### config.mk
export PLATFORM = asap7
export DESIGN_NAME = imm_extend_pipe
export DESIGN_NICKNAME = d
export VERILOG_FILES = /design/src/rtl/imm_pkg.sv /design/src/rtl/imm_skid_buf.sv /design/src/rtl/imm_extend_pipe.sv
export SDC_FILE = /design/constraint.sdc
export NUM_CORES = 1
export LEC_CHECK = 0
export ABC_AREA = 1
export ABC_CLOCK_PERIOD_IN_PS = 490
export BUFFER_PORTS_ARGS = -buffer_cell BUFx2_ASAP7_75t_R
export CORE_MARGIN = 1
export CORE_UTILIZATION = 62
export CORNER = BC
export DETAILED_ROUTE_END_ITERATION = 10
export GPL_TIMING_DRIVEN = 0
export PLACE_DENSITY_LB_ADDON = 0.05
export SETUP_SLACK_MARGIN = 50.0
export SKIP_CTS_REPAIR_TIMING = 1
export SYNTH_ARGS = -nofsm -noshare
export SYNTH_HDL_FRONTEND = slang
export SYNTH_SLANG_ARGS = --single-unit
### constraint.sdc
# times in ps, capacitances in fF
create_clock -name clk -period 490 [get_ports clk]
set_clock_uncertainty 10 [all_clocks]
set_input_delay 0 -clock clk [delete_from_list [all_inputs] [get_ports clk]]
set_output_delay 0 -clock clk [all_outputs]
set_load 1 [all_outputs]
### src/rtl/imm_pkg.sv
// Shared definitions for the registered immediate extender: format selects,
// occupancy states and the combinational decode function.
package imm_pkg;

    localparam logic [2:0] IMM_I     = 3'b000;
    localparam logic [2:0] IMM_S     = 3'b001;
    localparam logic [2:0] IMM_B     = 3'b010;
    localparam logic [2:0] IMM_J     = 3'b011;
    localparam logic [2:0] IMM_U     = 3'b100;
    localparam logic [2:0] IMM_SHAMT = 3'b101;
    localparam logic [2:0] IMM_ZIMM  = 3'b110;
    localparam logic [2:0] IMM_NONE  = 3'b111;

    typedef enum logic [1:0] {
        OCC_EMPTY = 2'd0,
        OCC_ONE   = 2'd1,
        OCC_TWO   = 2'd2
    } occ_state_e;

    typedef struct packed {
        logic        illegal;
        logic [63:0] imm;
    } imm_dec_t;

    // The immediate is always built at 64 bits; callers with XLEN=32 keep the
    // low half, which is exactly the 32-bit sign/zero extension.
    function automatic imm_dec_t imm_decode(input logic [31:0] instr,
                                            input logic [2:0]  sel,
                                            input int unsigned xlen);
        imm_dec_t    r;
        logic [63:0] sx;
        r.illegal = 1'b0;
        r.imm     = '0;
        sx        = {64{instr[31]}};
        case (sel)
            IMM_I: r.imm = {sx[63:12], instr[31:20]};
            IMM_S: r.imm = {sx[63:12], instr[31:25], instr[11:7]};
            IMM_B: r.imm = {sx[63:12], instr[7], instr[30:25], instr[11:8], 1'b0};
            IMM_J: r.imm = {sx[63:20], instr[19:12], instr[20], instr[30:21], 1'b0};
            IMM_U: r.imm = {sx[63:32], instr[31:12], 12'b0};
            IMM_SHAMT: begin
                if ((xlen == 32) && instr[25]) begin
                    r.illegal = 1'b1;
                    r.imm     = {59'b0, instr[24:20]};
                end else begin
                    r.imm     = {58'b0, instr[25:20]};
                end
            end
            IMM_ZIMM: r.imm = {59'b0, instr[19:15]};
            default:  r.imm = '0;
        endcase
        return r;
    endfunction

endpackage

### src/rtl/imm_skid_buf.sv
// Two-entry skid buffer: output register visible at the ports, skid register
// behind it, in_ready decoded purely from the registered occupancy state.
module imm_skid_buf
    import imm_pkg::*;
#(
    parameter int unsigned W = 38
) (
    input  logic         clk_i,
    input  logic         rst_ni,
    input  logic         in_valid_i,
    output logic         in_ready_o,
    input  logic [W-1:0] in_data_i,
    output logic         out_valid_o,
    input  logic         out_ready_i,
    output logic [W-1:0] out_data_o
);

    occ_state_e   state_q, state_d;
    logic [W-1:0] or_q, or_d;
    logic [W-1:0] sk_q, sk_d;
    logic         accept;
    logic         consume;

    assign in_ready_o  = (state_q != OCC_TWO);
    assign out_valid_o = (state_q != OCC_EMPTY);
    assign out_data_o  = or_q;

    assign accept  = in_valid_i && in_ready_o;
    assign consume = out_valid_o && out_ready_i;

    always_ff @(posedge clk_i or negedge rst_ni) begin
        if (!rst_ni) begin
            state_q <= OCC_EMPTY;
            or_q    <= '0;
            sk_q    <= '0;
        end else begin
            state_q <= state_d;
            or_q    <= or_d;
            sk_q    <= sk_d;
        end
    end

    // Registers load only on an accept or an SK->OR move, so an X on the
    // input data while in_valid is low never reaches the state.
    always_comb begin
        state_d = state_q;
        or_d    = or_q;
        sk_d    = sk_q;
        case (state_q)
            OCC_EMPTY: begin
                if (accept) begin
                    or_d    = in_data_i;
                    state_d = OCC_ONE;
                end
            end
            OCC_ONE: begin
                if (accept && consume) begin
                    or_d    = in_data_i;
                end else if (accept) begin
                    sk_d    = in_data_i;
                    state_d = OCC_TWO;
                end else if (consume) begin
                    state_d = OCC_EMPTY;
                end
            end
            OCC_TWO: begin
                if (consume) begin
                    or_d    = sk_q;
                    state_d = OCC_ONE;
                end
            end
            default: begin
                state_d = OCC_EMPTY;
            end
        endcase
    end

endmodule

### src/rtl/imm_extend_pipe.sv
// Registered immediate extender: combinational decode on the input side,
// then a two-entry skid buffer carrying {illegal, tag, imm}.
module imm_extend_pipe
    import imm_pkg::*;
#(
    parameter int unsigned XLEN  = 32,
    parameter int unsigned TAG_W = 5
) (
    input  logic             clk,
    input  logic             reset,
    input  logic             in_valid,
    output logic             in_ready,
    input  logic [31:0]      instr,
    input  logic [2:0]       imm_sel,
    input  logic [TAG_W-1:0] in_tag,
    output logic             out_valid,
    input  logic             out_ready,
    output logic [XLEN-1:0]  imm,
    output logic [TAG_W-1:0] out_tag,
    output logic             out_illegal
);

    localparam int unsigned W = XLEN + TAG_W + 1;

    imm_dec_t     dec;
    logic [W-1:0] in_data;
    logic [W-1:0] out_data;

    always_comb begin
        dec = imm_decode(instr, imm_sel, XLEN);
    end

    assign in_data = {dec.illegal, in_tag, dec.imm[XLEN-1:0]};

    generate
        if (XLEN < 64) begin : g_narrow
            logic unused_hi;
            assign unused_hi = ^dec.imm[63:XLEN];
        end
    endgenerate

    imm_skid_buf #(
        .W (W)
    ) u_skid (
        .clk_i       (clk),
        .rst_ni      (reset),
        .in_valid_i  (in_valid),
        .in_ready_o  (in_ready),
        .in_data_i   (in_data),
        .out_valid_o (out_valid),
        .out_ready_i (out_ready),
        .out_data_o  (out_data)
    );

    assign imm         = out_data[XLEN-1:0];
    assign out_tag     = out_data[XLEN +: TAG_W];
    assign out_illegal = out_data[W-1];

endmodule

* Word-level counts from Yosys, hierarchy flattened *
Cells that the tools add are included.

storage, ports and cells
  word-level logic and storage cells = 41
  input bits = 44
  bits in registers = 78

cells by class
  reductions and logical operators = 10
  bitwise operators = 1
  multiplexer cells = 13
  eq/ne operators = 14

operators by type and width
  operator            count
  $pmux 32 s7         1
  $mux 38             3
  $pmux 38 s3         1
  $mux 2              5
  $eq 3x3->1 const B  3
  $reduce_and 4->1    2
  $eq 3x2->1 const B  2
  $ne 2x1->1 const B  3
  $pmux 2 s3          1
  $ne 2x2->1 const B  2
  $eq 3x1->1 const B  1
  $logic_and 1x1->1   3
  $logic_not 3->1     1
  $ne 3x1->1 const B  1
  $reduce_and 3->1    1
  $reduce_bool 3->1   1
  $eq 2x1->1 const B  1
  $eq 2x2->1 const B  1
  $logic_not 2->1     1
  $mux 1              2
  $reduce_bool 2->1   1
  $not 1->1           1

* Logic depth before layout (Yosys ltp) *
Gate-level depths: netlist of run 1.

  depth after elaboration = 6
  depth in mapped cells = 8

* By module *
A second synthesis of run 1 with hierarchy kept.

unflattened totals
  cell total of the unflattened synthesis = 606
  area total of the unflattened synthesis = 79.301 um2

modules (own cells, without submodules)
  module           seq. area each (um2)  times used  area each (um2)  cells each
  imm_skid_buf     29.568                1           70.174           512
  imm_extend_pipe  0.000                 1           9.127            94

* Worst setup path after synthesis of run 1 *
Ideal clock, no wire load.

  path kind = flip-flop to flip-flop
  from = register u_skid.state_q[1]
  to = register u_skid.or_q[27], in the netlist u_skid.out_data_o[27]
  data arrival time = 158.2 ps
  data required time = 464.9 ps
  setup time = 15.1 ps
  clock period less this slack = 183.4 ps
  cell stages (with the launch flop) = 8
  buffers on the path = 3
  slack = 306.6 ps
  path through = DFFASRHQNx1 INVx2 NAND2x1 BUFx3 BUFx3 BUFx3 OAI21x1 OAI21x1

on the way
  word-level cells in the longest chain between the ends = 5
  elaborated cells on any way between the ends = 14
  those cells by class = 6 x eq/ne; 1 x mux; 7 x reduce/logical

RTL lines
  what                                                    RTL line                                RTL
  from (decl)                                             imm_skid_buf.sv:18                      occ_state_e state_q, state_d;
  from (signal assigned)                                  imm_skid_buf.sv:37                      state_q <= state_d;
  $ne 2x2->1 / $reduce_bool 2->1 (equally long branches)  imm_skid_buf.sv:24, imm_skid_buf.sv:25
  $logic_and 1x1->1 (on tied branches)                    imm_skid_buf.sv:28, imm_skid_buf.sv:29
  $logic_and 1x1->1                                       imm_skid_buf.sv:57                      if (accept && consume) begin
  $ne 2x1->1 (no source line)                             --
  $reduce_and 4->1 (no source line)                       --
  to (signal assigned)                                    imm_skid_buf.sv:38                      or_q <= or_d;
  to (decl)                                               imm_skid_buf.sv:19                      logic [W-1:0] or_q, or_d;

Several ways; a longest one is shown, not always the timed one.
A chain may end at the register's enable or synchronous reset.

* Worst setup path in the final report of run 1 *
  from = register u_skid.state_q[1]
  to = output in_ready

on the way
  word-level cells in the longest chain between the ends = 1

RTL lines
  what        RTL line               RTL
  $ne 2x2->1  imm_skid_buf.sv:24     assign in_ready_o = (state_q != OCC_TWO);
  to (decl)   imm_extend_pipe.sv:12  output logic in_ready,

Every way passes these cells.

==> results of run 1 <==
## synthesized netlist by cell type
master	n
TIEHIx1	1
BUFx3	9
BUFx4f	1
OA21x2	2
AO21x1	81
OAI21x1	53
INVx3	1
BUFx6f	4
NAND3x1	5
AOI21x1	13
INVx4	1
AND3x1	15
NOR2x1	91
NAND3x2	1
BUFx2	14
DFFASRHQNx1	78
INVx2	1
NAND2x1	31
INVx1	78
AND2x2	1
NOR3x1	5
NOR2x2	2
## area by class of cell
type	instances	area [µm²]	area share [%]
plain buffers	28	2.51	2.85
clock buffers	11	0.904	1.03
clock inverters	5	0.408	0.465
inverters	81	3.63	4.13
multi-input cells	300	29.2	33.3
flip-flops and latches	78	29.6	33.6
well taps	74	2.16	2.46
tie cells	78	3.41	3.88
repair buffers	220	16.0	18.3
## registers in the layout, indices dropped and copies added (netlist names)
signal / flops
u_skid.out_data_o: 38
u_skid.sk_q: 38
u_skid.state_q: 2
## through the flow
step	instance area, µm²	hold slack, ps	cells	power, mW	worst slack (ps)
5_1_grt	87.9	-21.2	875	0.842	247
2_1_floorplan	68.4	-26.9	565	0.566	307
3_5_place_dp	75.8	6.80	712	0.638	292
6_report	87.9	-20.4	875	0.815	255
3_3_place_gp	75.8	6.14	712	0.633	295
4_1_cts	77.2	-49.6	728	0.764	260
## per-layer routing
metal | global-route usage (%) | wire length, µm | up-vias
M7 | 0 | 0 | -
M6 | 0 | 0 | 0
M5 | 4.70 | 63 | 0
M4 | 2.73 | 180 | 66
M3 | 23.3 | 842 | 479
M2 | 25.5 | 490 | 2915
M1 | - | - | 2070
## critical path, stage by stage (launching register included)
cell and delay [ps]:
DFFASRHQNx1 56, INVx2 12, NAND2x1 14, BUFx3 23, BUFx3 26, BUFx6f 21, BUFx2 17
## power by group through the flow
stage	clock network, mW	logic, mW	registers, mW
2_1_floorplan	0	0.222	0.344
3_3_place_gp	0	0.285	0.348
3_5_place_dp	0	0.289	0.349
4_1_cts	0.131	0.291	0.342
5_1_grt	0.140	0.355	0.347
6_report	0.132	0.339	0.344
## logic make-up (layout without fill, tap and decap cells)
family                 count (synthesis)  after routing  share of synthesized area (%)
AO/OA/AOI/OAI                        149            149                           23.1
other                                  1             78                         0.0673
flip-flops                            78             78                           45.5
AND/OR/NAND/NOR                      151            151                           21.9
buffers and inverters                109            345                           9.44
## final timing paths
check | end | cells after the start | startpoint
setup / recovery | in_ready | 6 | u_skid.state_q[1]$_DFFE_PN0P_
hold / removal | u_skid.out_data_o[12]$_DFFE_PN0P_ | 1 | reset
setup reg to reg | u_skid.out_data_o[4]$_DFFE_PN0P_ | 8 | u_skid.state_q[1]$_DFFE_PN0P_
hold reg to reg | u_skid.sk_q[11]$_DFFE_PN0P_ | 1 | u_skid.sk_q[11]$_DFFE_PN0P_
max in group asynchronous | u_skid.sk_q[0]$_DFFE_PN0P_ | 1 | reset
min in group clk | u_skid.sk_q[31]$_DFFE_PN0P_ | 4 | imm_sel[1]
==> metrics.csv, run 1 <==
metric,value,unit
vdd_drop_max,3.23,mV
cts_tree,built,
arrival,225,ps
post-route-util,86.2,%
hold_viol_final,35,
grt_setup_unrepaired,false,
die_x,12.2,µm
rows,37,
grt-ovfl-total,0,
diodes,0,
syn2layout_area_growth,35.2,%
pwr-share-clk,16.2,%
track_usage,11.4,%
vias_per_cell,6.32,
powerDensity,9280,nW/µm²
dp_hpwl,990,µm
clkSlewWorstSetupHoldPaths,28,ps
violations,hold timing,
synth_area_per_cell,0.133,µm²
p_leak,41.4,nW
final_nets,840,
rrSetupSlack,271,ps
report.final.slew_viol_count,0,
timing.hold.ws,-20.4,ps
ys_seq_area_share,45.5,%
cts-htree-levels,3,
drtIter0Drc,155,
wl_per_cell,1.80,µm
path_class,flop to primary output,
final_cell_mix,"BUFx2 (244), NOR2x1 (91), AO21x1 (81)",
start_util,63.7,%
drtPass1Iterations,4,
boundaryPins,84,
timing.slew.headroom,11.0,%
sequentialPowerShare,42.2,%
yosys.area.top_type,DFFASRHQNx1,
vias,5530,
die_area,150,µm²
die_h,12.2,µm
drive_gt1_share,34.1,%
worstHoldPathType,input port to async pin,
ys_seq_elements,78,
synth_cells,488,
tightest_slew,285,ps
grt_pass1_wl,2.19,mm
grt_pass1_vias,4626,
root_buffer,BUFx2,
layout_commonest_cell,BUFx2,
startpoint_type,flop,
status,finished with violations,
setup_viol,0,
cts.sinks,78,
grt_max_degree,79,
clock_latency,49,ps
critical_path_peak_fanout,10,
routed_wl,1.58,mm
required,480,ps
synth_warnings,1,
io_buffers,73,
fin_crit_sh,47.9,%
route.detailed.drc,0,
fmax,4260,MHz
combPwrFrac,41.6,%
netlist_area,65.0,µm²
place.gp.congestion,0.542,
coreArea,102,µm²
cp-end-kind,primary output,
synth_top_cell_area_share,45.5,%
synthTopCellsByArea,"DFFASRHQNx1 (45%), NOR2x1 (12%), AO21x1 (11%)",
ant_nets,0,
intPower,0.503,mW
fin_setup_tns,0,ps
period_minus_slack,235,ps
switching_share,38.3,%
cts_buffer_depth,2,
fillers,411,
drv_cap,0,
p_sw,0.312,mW
synthDistinctLibCells,22,
numCtsBuffers,9,
Power figures use the tool's default switching activity.
==> run 2: changes to the inputs <==
Settings changed: ABC_AREA 1 to 0, ABC_CLOCK_PERIOD_IN_PS 490 to 200, CORE_UTILIZATION 62 to 52.
Clock period 490 ps to 200 ps, I/O delays scaled along.
==> run 2 against run 1 <==
Net effect:
- the run ends with hold timing, setup timing unresolved
- die area grew 15%
- register-to-register slack lost 280 ps
- sequential share of layout area shrank 0.53 points
- hold slack gained 17 ps
- area after synthesis shrank 1.4%
- critical path depth grew 1
- combinational power grew to 2.8 times the previous value
- routed wire length grew 1.3%
- largest cell class is now multi-input gates
- highest routed layer unchanged
==> metrics.csv, run 2 <==
metric,value,unit
grt-ovfl-total,0,
die_area,172,µm²
synthTopCellsByArea,"DFFASRHQNx1 (46%), AO21x1 (8.2%), INVx1 (3.8%)",
startpoint_type,flop,
wl_per_cell,1.98,µm
ys_seq_area_share,46.2,%
ys_seq_elements,78,
report.final.slew_viol_count,0,
grt_max_degree,79,
die_x,13.1,µm
synth_top_cell_area_share,46.2,%
tightest_slew,273,ps
fin_ws,-7.25,ps
arrival,231,ps
cts_buffer_depth,2,
ant_nets,0,
track_usage,10.7,%
rows,40,
grt_pass1_wl,2.28,mm
fin_crit_sh,104,%
cp-end-kind,flop,
timing.slew.headroom,14.7,%
timing.hold.ws,-2.92,ps
clock_latency,47,ps
cp.buffers_inverters,3,
powerDensity,26100,nW/µm²
die_h,13.1,µm
synth_cells,438,
stdcell_count,809,
grt_setup_unrepaired,true,
cts.sinks,78,
final_cell_mix,"BUFx2 (189), DFFASRHQNx1 (78), TIEHIx1 (78)",
status,finished with violations,
grt_pass1_vias,4607,
synth_ff_type,DFFASRHQNx1,
cp_slowest_stage_delay,58,ps
netlist_area,64.1,µm²
p_leak,47.4,nW
routed_wl,1.60,mm
synthDistinctLibCells,36,
hold_viol_final,3,
drv_cap,0,
drtIter0Drc,98,
final_nets,768,
critical_path_peak_fanout,8,
drtPass1Iterations,4,
fin_setup_tns,-201,ps
placed_cells,669,
dp_hpwl,1.09,mm
slowest_stage,DFFASRHQNx1,
required,224,ps
numCtsBuffers,9,
layout_commonest_cell,BUFx2,
drive_gt1_share,45.5,%
setup_viol,52,
synthArstFlopShare,100,%
yosysMostFrequentCell,DFFASRHQNx1,
cts-htree-levels,3,
io_buffers,74,
violations,"hold timing, setup timing",
diodes,0,
period_minus_slack,207,ps
vias,5421,
synth_commonest_cells,"DFFASRHQNx1 (78), AO21x1 (60), INVx1 (55), AND2x2 (24), AOI21x1 (20)",
place.gp.congestion,0.612,
path_class,flop to flop,
vdd_drop_max,14.4,mV
cts_tree,built,
worstHoldPathType,input port to async pin,
syn2layout_area_growth,39.4,%
fmax,4830,MHz
root_buffer,BUFx4,
boundaryPins,84,
coreArea,120,µm²
vias_per_cell,6.70,
synth_warnings,1,
cp_top_family,simple AND/OR/NAND/NOR gates,
start_util,53.6,%
synth_area_per_cell,0.146,µm²
yosys.area.top_type,DFFASRHQNx1,
clkSlewWorstSetupHoldPaths,17,ps
route.detailed.drc,0,
cp_cell_sequence,OR2x6 > BUFx3 > OR2x2 > BUFx6f > BUFx12f > OR3x1 > OAI21x1,
## run 2: cell types whose count changed in the layout (fill, tap and decap cells not counted), sizes merged, moves of 14 or more
cell	previous run	this run
OAI21	53	8
NOR2	93	19
OA211	0	19
INV	86	59
AO21	81	60
BUF	259	245
AND2	1	28
OA21	2	16
OR3	0	17
## run 2: power breakdown
group,internal [mW],switching (mW)
Clock,0.195,0.196
Combinational,0.527,0.411
Sequential,0.840,0.163
## run 2: final timing paths
kind | from | end | slack, ps | cells past startpoint
min in group clk | instr[27] | u_skid.out_data_o[27]$_DFFE_PN0P_ | 1 | 6
hold reg to reg | u_skid.out_data_o[22]$_DFFE_PN0P_ | u_skid.out_data_o[22]$_DFFE_PN0P_ | 28 | 1
setup reg to reg | u_skid.state_q[0]$_DFFE_PN0P_ | u_skid.sk_q[10]$_DFFE_PN0P_ | -7 | 7
max in group asynchronous | reset | u_skid.out_data_o[21]$_DFFE_PN0P_ | 122 | 2
hold / removal | reset | u_skid.out_data_o[14]$_DFFE_PN0P_ | -3 | 2
setup / recovery | u_skid.state_q[0]$_DFFE_PN0P_ | u_skid.sk_q[10]$_DFFE_PN0P_ | -7 | 7
## run 2: kinds of logic (layout without fill, tap and decap cells)
logic type,count (synthesis),in the layout,synth area share [%]
AO/OA/AOI/OAI,166,166,29.7
AND/OR/NAND/NOR,101,101,14.5
buffers and inverters,90,304,9.10
flip-flops,78,78,46.2
XOR/XNOR,2,2,0.523
other,1,78,0.0683
## run 2: per-stage QoR
step | cell area (µm²) | worst slack [ps] | hold slack, ps | util, % | power [mW]
floorplan | 69.6 | 5.52 | -26.9 | - | 1.64
global placement | 77.3 | -4.16 | 3.25 | 64.6 | 1.84
detailed placement | 77.3 | -5.85 | 4.36 | 64.6 | 1.85
CTS | 79.0 | -11.1 | -48.5 | 66.1 | 2.23
global route | 89.3 | -11.7 | -0.289 | 74.7 | 2.40
finish | 89.3 | -7.25 | -2.92 | 74.7 | 2.33
## run 2: cell type report
| cell class | instances | area (µm²) |
|---|---|---|
| Timing Repair Buffer | 198 | 15.4 |
| Tap cell | 80 | 2.33 |
| Clock buffer | 16 | 1.69 |
| Tie cell | 78 | 3.41 |
| Multi-Input combinational cell | 269 | 29.7 |
| Inverter | 59 | 2.71 |
| Buffer | 31 | 4.43 |
| Fill cell | 608 | 30.3 |
| Sequential cell | 78 | 29.6 |
## run 2: layer usage
layer  up-vias  wire, µm  global-route usage (%)
M1        2003         -                       -
M2        2984       559                    24.6
M3         381       804                    21.2
M4          53       183                    2.72
M5           0        51                    4.01
M6           0         0                       0
M7           -         0                       0
==> run 3: changes to the inputs <==
Settings changed: ABC_CLOCK_PERIOD_IN_PS 200 to 220, CORE_MARGIN 1 to not set, CORE_UTILIZATION 52 to 57.
Clock period 200 ps to 220 ps, I/O delays scaled along.
==> run 3 against run 2 <==
Net effect:
- the flow finishes with violations (hold timing)
- clock power is 24% lower
- final cell count is 3.0% higher
- setup slack improved by 22 ps
- critical path type unchanged
- highest routed layer unchanged
==> metrics.csv, run 3 (synthesis gave the netlist of run 2 again) <==
metric,value,unit
status,finished with violations,
violations,hold timing,
routed_wl,1.75,mm
cp_top_family,simple AND/OR/NAND/NOR gates,
timing.slew.headroom,13.6,%
critical_path_peak_fanout,5,
wl_per_cell,2.11,µm
final_nets,797,
syn2layout_area_growth,43.3,%
p_leak,49.9,nW
die_area,159,µm²
timing.hold.ws,-2.36,ps
fin_setup_tns,0,ps
period_minus_slack,205,ps
hold_viol_final,4,
cp.buffers_inverters,3,
cts_buffer_depth,2,
grt-ovfl-total,0,
layout_commonest_cell,BUFx2,
cp_slowest_stage_delay,57,ps
worstHoldPathType,input port to async pin,
start_util,59.3,%
ant_nets,0,
drv_cap,0,
root_buffer,BUFx2,
tightest_slew,276,ps
slowest_stage,DFFASRHQNx1,
drive_gt1_share,47.6,%
clock_latency,48,ps
die_x,12.6,µm
coreArea,108,µm²
final_cell_mix,"BUFx2 (217), DFFASRHQNx1 (78), TIEHIx1 (78)",
diodes,0,
r2r_cells,7,
boundaryPins,84,
drtIter0Drc,150,
fmax,4880,MHz
numCtsBuffers,9,
vias,5783,
powerDensity,23000,nW/µm²
fin_ws,15.0,ps
route.detailed.drc,0,
die_h,12.6,µm
io_buffers,74,
cts-htree-levels,3,
grt_pass1_wl,2.20,mm
drtPass1Iterations,4,
clkSlewWorstSetupHoldPaths,29,ps
vdd_drop_max,11.1,mV
required,244,ps
place.gp.congestion,0.583,
pre_cts_ws,13.9,ps
cp_common_cell,BUFx12f,
fin_crit_sh,93.2,%
arrival,229,ps
startpoint_type,flop,
cp_cell_sequence,OR2x6 > AND2x4 > OR2x6 > BUFx12f > BUFx12f > BUFx12f > OAI22x1,
cts.sinks,78,
cts_tree,built,
cp-end-kind,flop,
vias_per_cell,6.94,
track_usage,10.7,%
dp_hpwl,1.05,mm
crit_cells,7,
path_class,flop to flop,
rows,38,
report.final.slew_viol_count,0,
grt_pass1_vias,4454,
grt_max_degree,79,
grt_setup_unrepaired,true,
setup_viol,0,
-- run 3: final timing paths --
check | from | end | slack, ps
max in group asynchronous | reset | u_skid.out_data_o[33]$_DFFE_PN0P_ | 123
min reg2reg | u_skid.out_data_o[24]$_DFFE_PN0P_ | u_skid.out_data_o[24]$_DFFE_PN0P_ | 28
max reg2reg | u_skid.state_q[0]$_DFFE_PN0P_ | u_skid.out_data_o[22]$_DFFE_PN0P_ | 15
min in group clk | in_tag[4] | u_skid.sk_q[36]$_DFFE_PN0P_ | 3
max | u_skid.state_q[0]$_DFFE_PN0P_ | u_skid.out_data_o[22]$_DFFE_PN0P_ | 15
min | reset | u_skid.sk_q[34]$_DFFE_PN0P_ | -2
-- run 3: cell type report --
class | instances | area (µm²)
Tap cell | 76 | 2.22
Tie cell | 78 | 3.41
Timing Repair Buffer | 227 | 17.8
Clock buffer | 12 | 1.08
Fill cell | 441 | 16.2
Sequential cell | 78 | 29.6
Clock inverter | 3 | 0.233
Buffer | 31 | 4.80
Multi-Input combinational cell | 269 | 29.9
Inverter | 59 | 2.73
-- run 3: per-layer routing --
metal	track usage [%]	wire length (µm)	up-vias
M1	-	-	2060
M2	25.5	562	3134
M3	20.4	907	521
M4	2.84	232	68
M5	4.15	51	0
M6	0	0	0
M7	0	0	-
-- run 3: power by group --
group | internal [mW] | switching, mW | leakage, nW | total [mW]
Combinational | 0.503 | 0.393 | 39.9 | 0.897
Clock | 0.109 | 0.190 | 0.902 | 0.299
Sequential | 0.761 | 0.150 | 9.06 | 0.911
-- run 3: per-stage QoR --
stage	util [%]	hold slack [ps]	area (µm²)	instances	power [mW]
after floorplan	-	-26.9	69.3	515	1.48
after global placement	71.1	2.90	76.9	665	1.66
after detailed placement	71.1	3.83	76.9	665	1.68
after CTS	72.4	-50.5	78.2	680	1.96
after global routing	85.0	-0.726	91.8	833	2.17
final	85.0	-2.36	91.8	833	2.11
